--- config.mk ---
export PLATFORM = ihp-sg13g2
export DESIGN_NAME = pwm_deadtime
export DESIGN_NICKNAME = d
export VERILOG_FILES = /design/src/rtl/pwm_deadtime.sv
export SDC_FILE = /design/constraint.sdc
export NUM_CORES = 1
export LEC_CHECK = 0
export BUFFER_PORTS_ARGS = -buffer_cell sg13g2_buf_2
export CAP_MARGIN = 10
export CORE_ASPECT_RATIO = 1.25
export CORE_MARGIN = 25
export CORE_UTILIZATION = 50
export CTS_BUF_LIST = sg13g2_buf_4 sg13g2_buf_8 sg13g2_buf_16
export DETAILED_ROUTE_END_ITERATION = 10
export PLACE_DENSITY = 0.67
export SLEW_MARGIN = 5
export SYNTH_ARGS = -nofsm -noshare
export SYNTH_HDL_FRONTEND = slang
export SYNTH_SLANG_ARGS = --single-unit
--- constraint.sdc ---
create_clock -name clk -period 1.75 [get_ports clk]
set_input_delay 0.0875 -clock clk [delete_from_list [all_inputs] [get_ports clk]]
set_output_delay 0.0875 -clock clk [all_outputs]
set_load 0.1 [all_outputs]
--- src/rtl/pwm_deadtime.sv ---
// pwm_deadtime: complementary PWM generator with dead-time insertion.
// A free-running period counter is compared against a period-latched duty
// value to drive the high-side (T1) and low-side (T2) gates. Both gates are
// registered, and a DEADTIME band precedes every turn-on. Because T1 needs
// cnt < d_sh and T2 needs cnt >= d_sh + DEADTIME, the two gates can never be
// high in the same cycle.
// Optional feature: define PWM_DT_PERIOD_TICK_EN to add the period_tick output,
// a one-cycle pulse at the start of every period, for ADC/control-loop sync.
module pwm_deadtime #(
  parameter int WIDTH    = 10,
  parameter int PERIOD   = 1000,
  parameter int DEADTIME = 50
) (
  input  logic             clk,
  input  logic             rst_n,
  input  logic             en,
  input  logic [WIDTH-1:0] d,
  output logic             T1,
  output logic             T2
`ifdef PWM_DT_PERIOD_TICK_EN
  ,
  output logic             period_tick
`endif
);

  // All compares use WIDTH+1 bits. PERIOD may equal 2**WIDTH, and
  // d_sh + DEADTIME must not wrap.
  localparam logic [WIDTH:0] LP_PERIOD = (WIDTH+1)'(PERIOD);
  localparam logic [WIDTH:0] LP_DEAD   = (WIDTH+1)'(DEADTIME);
  localparam logic [WIDTH:0] LP_LAST   = LP_PERIOD - (WIDTH+1)'(1);

  logic [WIDTH-1:0] r_cnt;
  logic [WIDTH:0]   r_d_sh;
  logic             r_t1;
  logic             r_t2;

  logic [WIDTH:0]   w_cnt_ext;
  logic [WIDTH:0]   w_d_clamp;
  logic [WIDTH:0]   w_t2_start;
  logic [WIDTH-1:0] w_cnt_next;
  logic             w_last;
  logic             w_t1_next;
  logic             w_t2_next;

  // Clamp the duty command, advance the counter, and evaluate the next gate states.
  always_comb begin
    // NOTE: every output of this block gets a value on every path, so no latch is inferred.
    w_cnt_ext  = {1'b0, r_cnt};
    w_d_clamp  = ({1'b0, d} > LP_PERIOD) ? LP_PERIOD : {1'b0, d};
    w_t2_start = r_d_sh + LP_DEAD;
    w_last     = (w_cnt_ext == LP_LAST);
    w_cnt_next = w_last ? '0 : r_cnt + WIDTH'(1);
    w_t1_next  = en && (w_cnt_ext >= LP_DEAD) && (w_cnt_ext < r_d_sh);
    w_t2_next  = en && (w_cnt_ext >= w_t2_start) && (w_cnt_ext <= LP_LAST);
  end

  // Counter, duty shadow and registered gates. The duty shadow is reloaded
  // only at the period boundary, so a duty change cannot glitch a pulse.
  always_ff @(posedge clk) begin
    // NOTE: non-blocking assignments, so every register samples pre-edge values.
    if (!rst_n) begin
      r_cnt  <= '0;
      r_d_sh <= '0;
      r_t1   <= 1'b0;
      r_t2   <= 1'b0;
    end else if (!en) begin
      r_cnt  <= '0;
      r_d_sh <= w_d_clamp;
      r_t1   <= 1'b0;
      r_t2   <= 1'b0;
    end else begin
      r_cnt <= w_cnt_next;
      if (w_last) begin
        r_d_sh <= w_d_clamp;
      end
      r_t1 <= w_t1_next;
      r_t2 <= w_t2_next;
    end
  end

  assign T1 = r_t1;
  assign T2 = r_t2;

`ifdef PWM_DT_PERIOD_TICK_EN
  logic r_tick;

  // Registered sync pulse: high for one cycle after each cnt==0 while running.
  always_ff @(posedge clk) begin
    if (!rst_n) begin
      r_tick <= 1'b0;
    end else begin
      r_tick <= en && (r_cnt == '0);
    end
  end

  assign period_tick = r_tick;
`endif

endmodule

==> flow_summary.yaml, run 1 <==
synth:
  mappedNetlistArea_mm2: 0.00278
  seq_area_frac_synth: 0.388
  ys.warnings.count: 1
  ys_seq_elements: 22
  postSynthCellCount: 206
  synth.distinct_cells: 27
  synth_area_per_cell_um2: 13.5
route:
  drtIter0Drc: 114
  drcViolationCount: 0
  drt_wl_total_mm: 5.13
  ant_nets: 0
  maxUsedRoutingLayer: "Metal4"
  wl_metal4_um: 263
  wl_per_cell_um: 20.7
  via_per_inst: 6.17
  wl_metal2_mm: 2.85
  route.vias.total: 1531
  dr.pass1.iters: 4
  wl_metal3_mm: 2.02
clock_tree:
  clock_latency_ps: 190
  cts_tree: "built"
  ctsResizeCount: 0
  clk_pin_slew_ps: 40
  htree_levels: 2
  clockRootBuffer: "buf_4"
  cts_setup_buffers: 0
  cts-buffers-inserted: 5
  cts_buffer_depth: 2
  numClockSinks: 22
  hold_buffers: 0
floorplanning:
  initial_utilization: 0.529
  die_w_um: 117
  dieArea_mm2: 0.0156
  num_rows: 21
  io_pins: 15
  nWellTaps: 0
  die_y_um: 133
  core_area_mm2: 0.00526
final_layout:
  final_common_cell: "nor2_1"
  drive_above_1_share: 0.0887
  multi_input_area_mm2: 0.00153
  diodes: 0
  areaGrowthSynthToFinish_pct: 12.5
  fillers: 296
  final_cell_mix: "nor2_1, inv_1, dfrbpq_1, tiehi, nand2_1"
  fin_nets: 261
  final-seq-area_mm2: 0.00108
  fin_util: 0.595
  fin_area_mm2: 0.00313
timing:
  hold_viol: 0
  timing.setup.tns_ps: 0
  hold_slack_ps: 78.6
  final-setup-viol-count: 0
  finalWorstSetupSlack_ps: 134
  relSlewSlack: 0.884
  fin_crit_ps: 1620
  fin_crit_sh: 0.923
  skew_ps: 3.04
  rsz0062_at_grt: "no"
  tightest_slew_ps: 291
  drv_fanout: 0
  fmax_ghz: 0.619
  slew_violations: 0
global_routing:
  grt_pass1_wl_mm: 8.52
  grt-ovfl-total: 0
  antenna_found_initial: 0
  grt_pass1_vias: 1450
  track_usage: 0.0476
  grt_max_degree: 9
worst_setup_path:
  cp.required_ps: 1810
  arrival_ps: 1670
  cp_common_cell: "nand3_1"
  critical_path.startpoint: "r_d_sh[1]$_SDFFE_PN0P_"
  crit_path_cell_trace: "nand3_1, nand3_1, a21o_1, nand3_1, nor3_2, a221oi_1, nor4_1, a221oi_1"
  critPathMaxFanout: 8
  startpoint_type: "register"
  endpoint_kind: "register"
  path_class: "register to register"
  worst_r2r_endpoint: "T2$_SDFF_PN0_"
  max_stage_delay_ps: 270
  rrSetupSlack_ps: 130
  timing.rr.start: "r_d_sh[1]$_SDFFE_PN0P_"
  slowest_stage: "dfrbpq_1"
  reg2reg_depth: 8
job:
  drv_cap: 0
power:
  cellLeakagePower_nw: 144
  power.density_mw_per_mm2: 323
  irDropWorstVdd_uv: 2840
min_path:
  min_from: "d[6]"
  holdPathStages: 3
  hold_class: "input pin to register"
  whs_endpoint: "r_d_sh[6]$_SDFFE_PN0P_"
placement:
  dpl_cell_area_mm2: 0.00304
  place_hpwl_mm: 4.15
  dp_slack_ps: 175
  port_buffers: 14
  place_congestion: 0.478
run_status:
  status: "completed"
## routing by layer
layer,vias to the layer above,global-route usage
Metal1,804,-
Metal2,668,0.136
Metal3,59,0.0638
Metal4,0,0.000304
Metal5,-,0
## power breakdown
part | internal, mW | switching, mW
clock | 0.109 | 0.113
combinational | 0.0325 | 0.0448
sequential | 0.696 | 0.0150
## worst max path at each step
stage,end,cells past startpoint
2_1_floorplan,T2$_SDFF_PN0_,8
4_1_cts,T2$_SDFF_PN0_,8
6_report,T2$_SDFF_PN0_,8
3_5_place_dp,T2$_SDFF_PN0_,8
3_3_place_gp,T2$_SDFF_PN0_,8
5_1_grt,T2$_SDFF_PN0_,8
## area by class of cell
cell class | count | area share
clock buffer | 5 | 0.0232
clock inverter | 2 | 0.00348
inverter | 24 | 0.0418
multi-input combinational | 156 | 0.488
sequential | 22 | 0.345
tie | 22 | 0.0510
timing repair buffer | 17 | 0.0476
## logic make-up after synthesis
group	Yosys count	share of synthesized area
AO/OA/AOI/OAI	51	0.199
XOR/XNOR	9	0.0470
other	1	0.00261
buffers and inverters	27	0.0607
AND/OR/NAND/NOR	96	0.303
flip-flops	22	0.388
## worst max-delay path: cells and delay by family, from the launching register on
| family | cells | cell delay, ps |
|---|---|---|
| DFF | 1 | 270 |
| and+or+nand+nor | 5 | 860 |
| AOI/OAI and AO/OA | 3 | 350 |
## registers in the layout, summed over array words and instances (netlist names)
register	flops
r_d_sh	10
r_cnt	10
T1	1
T2	1
## Yosys cell counts
cell | count | area, µm²
a21o_1 | 5 | 63.5
a21oi_1 | 12 | 109
a21oi_2 | 1 | 14.5
a221oi_1 | 9 | 131
a22oi_1 | 11 | 119
and2_1 | 6 | 54.4
and3_1 | 1 | 12.7
buf_1 | 2 | 14.5
buf_8 | 1 | 23.6
dfrbpq_1 | 22 | 1080
inv_1 | 24 | 131
nand2_1 | 16 | 116
nand2b_1 | 9 | 81.6
nand3_1 | 7 | 63.5
nand4_1 | 9 | 98.0
nor2_1 | 28 | 203
nor2b_1 | 5 | 45.4
nor2b_2 | 1 | 12.7
nor3_1 | 4 | 36.3
nor3_2 | 1 | 16.3
nor4_1 | 4 | 43.5
o21ai_1 | 13 | 118
or2_1 | 2 | 18.1
or3_1 | 2 | 25.4
or4_1 | 1 | 14.5
tiehi | 1 | 7.26
xnor2_1 | 9 | 131
## through the flow
step	total power, mW	cells
4_1_cts	1.01	248
3_3_place_gp	0.794	241
2_1_floorplan	0.768	227
3_5_place_dp	0.796	241
6_report	1.01	248
5_1_grt	1.05	248
(Power assumes the default switching activity.)
==> run 2, diff against run 1 <==
--- a/config.mk
+++ b/config.mk
@@ -5,14 +5,15 @@
 export SDC_FILE = /design/constraint.sdc
 export NUM_CORES = 1
 export LEC_CHECK = 0
+export ABC_AREA = 1
 export BUFFER_PORTS_ARGS = -buffer_cell sg13g2_buf_2
 export CAP_MARGIN = 10
 export CORE_ASPECT_RATIO = 1.25
 export CORE_MARGIN = 25
-export CORE_UTILIZATION = 50
+export CORE_UTILIZATION = 42
 export CTS_BUF_LIST = sg13g2_buf_4 sg13g2_buf_8 sg13g2_buf_16
 export DETAILED_ROUTE_END_ITERATION = 10
-export PLACE_DENSITY = 0.67
+export PLACE_DENSITY = 0.6
 export SLEW_MARGIN = 5
 export SYNTH_ARGS = -nofsm -noshare
 export SYNTH_HDL_FRONTEND = slang
==> constraint.sdc (replaced) <==
create_clock -name clk -period 1.3 [get_ports clk]
set_input_delay 0.065 -clock clk [delete_from_list [all_inputs] [get_ports clk]]
set_output_delay 0.065 -clock clk [all_outputs]
set_load 0.1 [all_outputs]
==> run 2 against run 1 <==
Highest routed layer unchanged; global-route usage down 0.74 points; combinational power up 40%; critical path depth up 1; core utilization down 8.2 points; critical path type unchanged.
==> flow_summary.yaml, run 2 <==
synth:
  postSynthCellCount: 186
  ys_seq_elements: 22
  synth_common_cells: "nand2_1, inv_1, dfrbpq_1"
  ys.warnings.count: 1
  synthTopCellsByArea: "dfrbpq_1, nand2_1, nor2_1"
  yosys.area.top_type_share: 0.441
  synth.distinct_cells: 24
  seq_area_frac_synth: 0.441
  yosysMostFrequentCell: "nand2_1"
  synth_ff_type: "dfrbpq_1"
  yosysTopAreaCell: "dfrbpq_1"
  synth_area_per_cell_um2: 13.1
  mappedNetlistArea_mm2: 0.00244
final_layout:
  final_cell_mix: "nand2_1, inv_1, tiehi, nor2_1, dfrbpq_1"
  diodes: 0
  fin_nets: 250
  top_regs: "r_cnt (10), r_d_sh (10)"
  areaGrowthSynthToFinish_pct: 18.0
  final_common_cell: "nand2_1"
  drive_above_1_share: 0.135
  fin_cells: 237
timing:
  final-setup-viol-count: 0
  fmax_ghz: 0.854
  drv_fanout: 0
  timing.setup.tns_ps: 0
  tightest_slew_ps: 228
  hold_slack_ps: 44.0
  hold_viol: 0
  relSlewSlack: 0.909
  skew_ps: 5.71
  slew_violations: 0
  rsz0062_at_grt: "no"
  fin_crit_sh: 0.901
  fin_crit_ps: 1170
min_path:
  whs_endpoint: "r_d_sh[4]$_SDFFE_PN0P_"
  hold_class: "input pin to register"
  min_from: "d[4]"
  holdPathStages: 3
global_routing:
  track_usage: 0.0402
  grt_pass1_wl_mm: 7.10
  grt_pass1_vias: 1240
  grt-ovfl-total: 0
  grt_max_degree: 9
  antenna_found_initial: 0
route:
  via_per_inst: 5.37
  wl_metal2_mm: 2.72
  wl_per_cell_um: 18.3
  drt_wl_total_mm: 4.34
  dr.pass1.iters: 4
  drtIter0Drc: 85
  wl_metal3_mm: 1.54
  drcViolationCount: 0
  wl_metal4_um: 84
  ant_nets: 0
  route.vias.total: 1273
placement:
  place_congestion: 0.481
  port_buffers: 14
  place_hpwl_mm: 3.56
  placedCellCount: 229
power:
  power.density_mw_per_mm2: 470
  irDropWorstVdd_uv: 6720
  cellLeakagePower_nw: 174
worst_setup_path:
  cp_common_cell: "nand2_1"
  critPathBufInv: 1
  slowest_stage: "dfrbpq_1"
  reg2reg_depth: 9
  cp_top_family: "simple AND/OR/NAND/NOR gates"
  endpoint_kind: "register"
  critical_path.startpoint: "r_cnt[0]$_SDFF_PP0_"
  rrSetupSlack_ps: 130
  max_stage_delay_ps: 210
  timing.rr.start: "r_cnt[0]$_SDFF_PP0_"
  worst_r2r_endpoint: "r_cnt[7]$_SDFF_PP0_"
  path_class: "register to register"
  cp.depth: 9
  startpoint_type: "register"
  cp.required_ps: 1360
  crit_path_cell_trace: "nand2_1, nor2_2, nand2_1, nor2_1, nand2_1, buf_1, nor2_1, nand2_1, a21oi_1"
  arrival_ps: 1230
  critPathMaxFanout: 4
clock_tree:
  htree_levels: 2
  clk_pin_slew_ps: 50
  clockRootBuffer: "buf_4"
  hold_buffers: 0
  cts-buffers-inserted: 5
  cts_tree: "built"
  clock_latency_ps: 190
  numClockSinks: 22
  cts_buffer_depth: 2
floorplanning:
  io_pins: 15
  core_area_mm2: 0.00563
  nWellTaps: 0
  num_rows: 22
  initial_utilization: 0.434
  die_w_um: 118
  dieArea_mm2: 0.0160
  die_y_um: 135
run_status:
  status: "completed"
job:
  drv_cap: 0
==> run 2: cell count changes after synthesis, sizes merged, moves of 2 or more <==
cell / delta
a21o: -4
a221oi: -8
a22oi: -2
and2: -5
nand2: +23
nand2b: -5
nand3: +5
nand4: -9
nor2: -6
nor2b: -4
nor3: +7
nor4: -4
or2: -2
xnor2: -4
==> run 2: worst reg2reg max path, delay by kind of cell, from the launching register on <==
kind / cells / stage delay (ps)
buf+inv: 1 / 100
compound gates: 1 / 80
flops: 1 / 210
simple gates: 7 / 650
==> run 2: stage by stage <==
stage | power [mW] | area, µm² | util | setup WS, ps
5_1_grt | 1.41 | 2880 | 0.513 | 2.06
6_report | 1.35 | 2880 | 0.513 | 129
3_3_place_gp | 1.06 | 2780 | 0.495 | 65.7
3_5_place_dp | 1.06 | 2780 | 0.495 | 66.3
4_1_cts | 1.36 | 2870 | 0.509 | 50.1
2_1_floorplan | 1.03 | 2600 | - | 203
==> run 2: cells by family after synthesis <==
logic type / after synthesis / synth area share
and+or+nand+nor: 94 / 0.313
buffers and inverters: 27 / 0.0631
AOI/OAI and AO/OA: 37 / 0.150
other: 1 / 0.00297
xor gates and xnor gates: 5 / 0.0297
DFF: 22 / 0.441
==> run 2: per-layer routing <==
metal   track usage  part of all wire  up-vias
Metal1            -                 -      708
Metal2        0.114              0.63      543
Metal3       0.0547              0.35       22
Metal4            0             0.019        0
Metal5            0                 0        -
==> run 2: layout make-up <==
type,instances,area (µm²)
clock buffers,5,72.6
multi-input cells,136,1210
flip-flops and latches,22,1090
tie cells,22,160
fillers,369,2740
repair buffers,26,218
clock inverters,2,10.9
inverters,24,131
==> run 2: timing repair <==
| item | CTS | global route |
|---|---|---|
| endpoints found under the setup margin | 0 | 5 |
| setup buffers | 0 | 1 |
| gates resized for setup | 0 | 6 |
==> run 2: how the worst max path moves through the flow <==
stage and to:
2_1_floorplan T2$_SDFF_PN0_, 3_3_place_gp r_d_sh[8]$_SDFFE_PN0P_, 5_1_grt r_cnt[7]$_SDFF_PP0_, 4_1_cts r_d_sh[8]$_SDFFE_PN0P_, 3_5_place_dp r_d_sh[8]$_SDFFE_PN0P_, 6_report r_cnt[7]$_SDFF_PP0_
==> run 2: power breakdown <==
| part | switching [mW] | internal (mW) | total [mW] |
|---|---|---|---|
| registers | 0.0116 | 0.938 | 0.950 |
| logic | 0.0633 | 0.0443 | 0.108 |
| clock network | 0.151 | 0.146 | 0.297 |
==> run 3, diff against run 2 <==
--- a/config.mk
+++ b/config.mk
@@ -5,15 +5,14 @@
 export SDC_FILE = /design/constraint.sdc
 export NUM_CORES = 1
 export LEC_CHECK = 0
-export ABC_AREA = 1
-export BUFFER_PORTS_ARGS = -buffer_cell sg13g2_buf_2
 export CAP_MARGIN = 10
 export CORE_ASPECT_RATIO = 1.25
 export CORE_MARGIN = 25
 export CORE_UTILIZATION = 42
 export CTS_BUF_LIST = sg13g2_buf_4 sg13g2_buf_8 sg13g2_buf_16
 export DETAILED_ROUTE_END_ITERATION = 10
-export PLACE_DENSITY = 0.6
+export DONT_BUFFER_PORTS = 1
+export PLACE_DENSITY = 0.57
 export SLEW_MARGIN = 5
 export SYNTH_ARGS = -nofsm -noshare
 export SYNTH_HDL_FRONTEND = slang
==> run 3 against run 2 <==
The run now ends with setup timing unresolved; sequential power is essentially flat; clock skew about the same; non-clock buffer count up 43; register-to-register slack lost 250 ps; worst hold slack worse by 34 ps; via count rose by 34%; global-route usage rose by 0.64 points; combinational power is 29% higher; critical endpoint is now T2$_SDFF_PN0_.
==> flow_summary.yaml, run 3 (synthesis gave the netlist of run 1 again) <==
timing:
  skew_ps: 5.48
  rsz0062_at_grt: "yes"
  drv_fanout: 0
  hold_viol: 0
  hold_slack_ps: 10.4
  tightest_slew_ps: 429
  fin_crit_sh: 1.09
  fmax_ghz: 0.705
  finalWorstSetupSlack_ps: -119
  final-setup-viol-count: 1
  timing.setup.tns_ps: -119
  slew_violations: 0
  relSlewSlack: 0.829
  fin_crit_ps: 1420
worst_setup_path:
  arrival_ps: 1470
  critical_path.startpoint: "r_d_sh[2]$_SDFFE_PN0P_"
  timing.rr.start: "r_d_sh[2]$_SDFFE_PN0P_"
  path_class: "register to register"
  critPathMaxFanout: 6
  cp.required_ps: 1350
  cp-endpoint: "T2$_SDFF_PN0_"
  startpoint_type: "register"
  rrSetupSlack_ps: -120
  worst_r2r_endpoint: "T2$_SDFF_PN0_"
  reg2reg_depth: 11
  endpoint_kind: "register"
power:
  p_comb_frac: 0.099
  seq_power_share: 0.679
  clkPwrFrac: 0.222
  power.density_mw_per_mm2: 386
  cellLeakagePower_nw: 175
  swShare: 0.177
  irDropWorstVdd_uv: 5690
  p_sw_mw: 0.247
  power.internal_mw: 1.15
route:
  drtIter0Drc: 85
  ant_nets: 0
  wl_per_cell_um: 20.0
  via_per_inst: 5.68
  drcViolationCount: 0
  drt_wl_total_mm: 6.01
  route.vias.total: 1710
  dr.pass1.iters: 4
clock_tree:
  cts_tree: "built"
  cts-buffers-inserted: 5
  clock_latency_ps: 200
  htree_levels: 2
  cts_buffer_depth: 2
  numClockSinks: 22
  clockRootBuffer: "buf_4"
  clk_pin_slew_ps: 40
final_layout:
  areaGrowthSynthToFinish_pct: 30.5
  top_regs: "r_cnt (10), r_d_sh (10)"
  fin_nets: 313
  final_cell_mix: "buf_1, inv_1, nor2_1, tiehi, dfrbpq_1"
  final_common_cell: "buf_1"
  drive_above_1_share: 0.0963
  diodes: 0
placement:
  place_congestion: 0.498
  port_buffers: 0
  place_hpwl_mm: 4.67
floorplanning:
  initial_utilization: 0.444
  die_y_um: 141
  io_pins: 15
  dieArea_mm2: 0.0173
  nWellTaps: 0
  num_rows: 23
  core_area_mm2: 0.00626
  die_w_um: 123
min_path:
  hold_class: "input pin to register"
  min_from: "d[2]"
global_routing:
  grt_pass1_vias: 1606
  antenna_found_initial: 0
  grt_max_degree: 9
  track_usage: 0.0466
  grt-ovfl-total: 0
  grt_pass1_wl_mm: 9.35
run_status:
  failed_checks: "setup timing"
  status: "finished with violations"
job:
  drv_cap: 0
## run 3: cell types whose count changed in the layout (fill, tap and decap cells not counted), moves of 6 or more
cell | previous run | this run
nor3_1 | 12 | 4
nand2_1 | 38 | 16
buf_2 | 16 | 8
a221oi_1 | 1 | 9
buf_1 | 10 | 52
nand2b_1 | 3 | 9
nand4_1 | 0 | 9
nor2_1 | 20 | 27
dlygate4sd3_1 | 0 | 8
## run 3: layout make-up
class / instances / area [µm²]
multi-input combinational: 156 / 1560
tie: 22 / 160
inverter: 24 / 131
timing repair buffer: 69 / 604
sequential: 22 / 1090
fill: 381 / 2630
clock inverter: 3 / 16.3
clock buffer: 5 / 72.6
## run 3: critical path, cell delays in order (launching register included)
cell and delay (ps):
dfrbpq_2 210, buf_1 70, nand4_1 100, buf_2 110, a21o_1 110, nand3_1 70
buf_1 90, nor3_2 40, a221oi_1 180, buf_1 110, nor2_1 30, a221oi_1 140
## run 3: through the flow
stage          power [mW]  worst slack, ps   util  area (µm²)  cells
2_1_floorplan        1.03             5.85      -        2940    227
3_3_place_gp         1.07            -40.1  0.520        3260    272
3_5_place_dp         1.07            -98.3  0.520        3260    272
4_1_cts              1.40            -49.1  0.565        3530    293
5_1_grt              1.45             -222  0.580        3630    301
6_report             1.40             -119  0.580        3630    301
## run 3: power by group through the flow
stage          logic (mW)  clock network, mW  registers (mW)
4_1_cts             0.132              0.322           0.950
2_1_floorplan      0.0725                  0           0.962
3_3_place_gp        0.111                  0           0.961
6_report            0.139              0.311           0.951
5_1_grt             0.154              0.344           0.951
3_5_place_dp        0.113                  0           0.962
## run 3: worst min-delay path by stage
| stage | to | depth (start not counted) |
|---|---|---|
| final | r_d_sh[2]$_SDFFE_PN0P_ | 2 |
| after global routing | r_d_sh[2]$_SDFFE_PN0P_ | 2 |
| after CTS | r_d_sh[2]$_SDFFE_PN0P_ | 2 |
| after detailed placement | r_d_sh[9]$_SDFFE_PN0P_ | 2 |
| after global placement | r_d_sh[4]$_SDFFE_PN0P_ | 2 |
| after floorplan | r_d_sh[4]$_SDFFE_PN0P_ | 2 |
## run 3: what timing repair did
action,CTS,global route
setup buffers,5,8
endpoints found under the setup margin,1,14
endpoints found under the hold margin,8,0
pin swaps,12,21
hold buffers,8,0
resized for setup,5,10
cloned,0,0
## run 3: layer usage
layer | up-vias | track usage | share of wire | wire (µm)
Metal1 | 904 | - | - | -
Metal2 | 730 | 0.132 | 0.58 | 3460
Metal5 | - | 0 | 0 | 0
Metal4 | 0 | 0.00108 | 0.070 | 420
Metal3 | 76 | 0.0630 | 0.35 | 2130
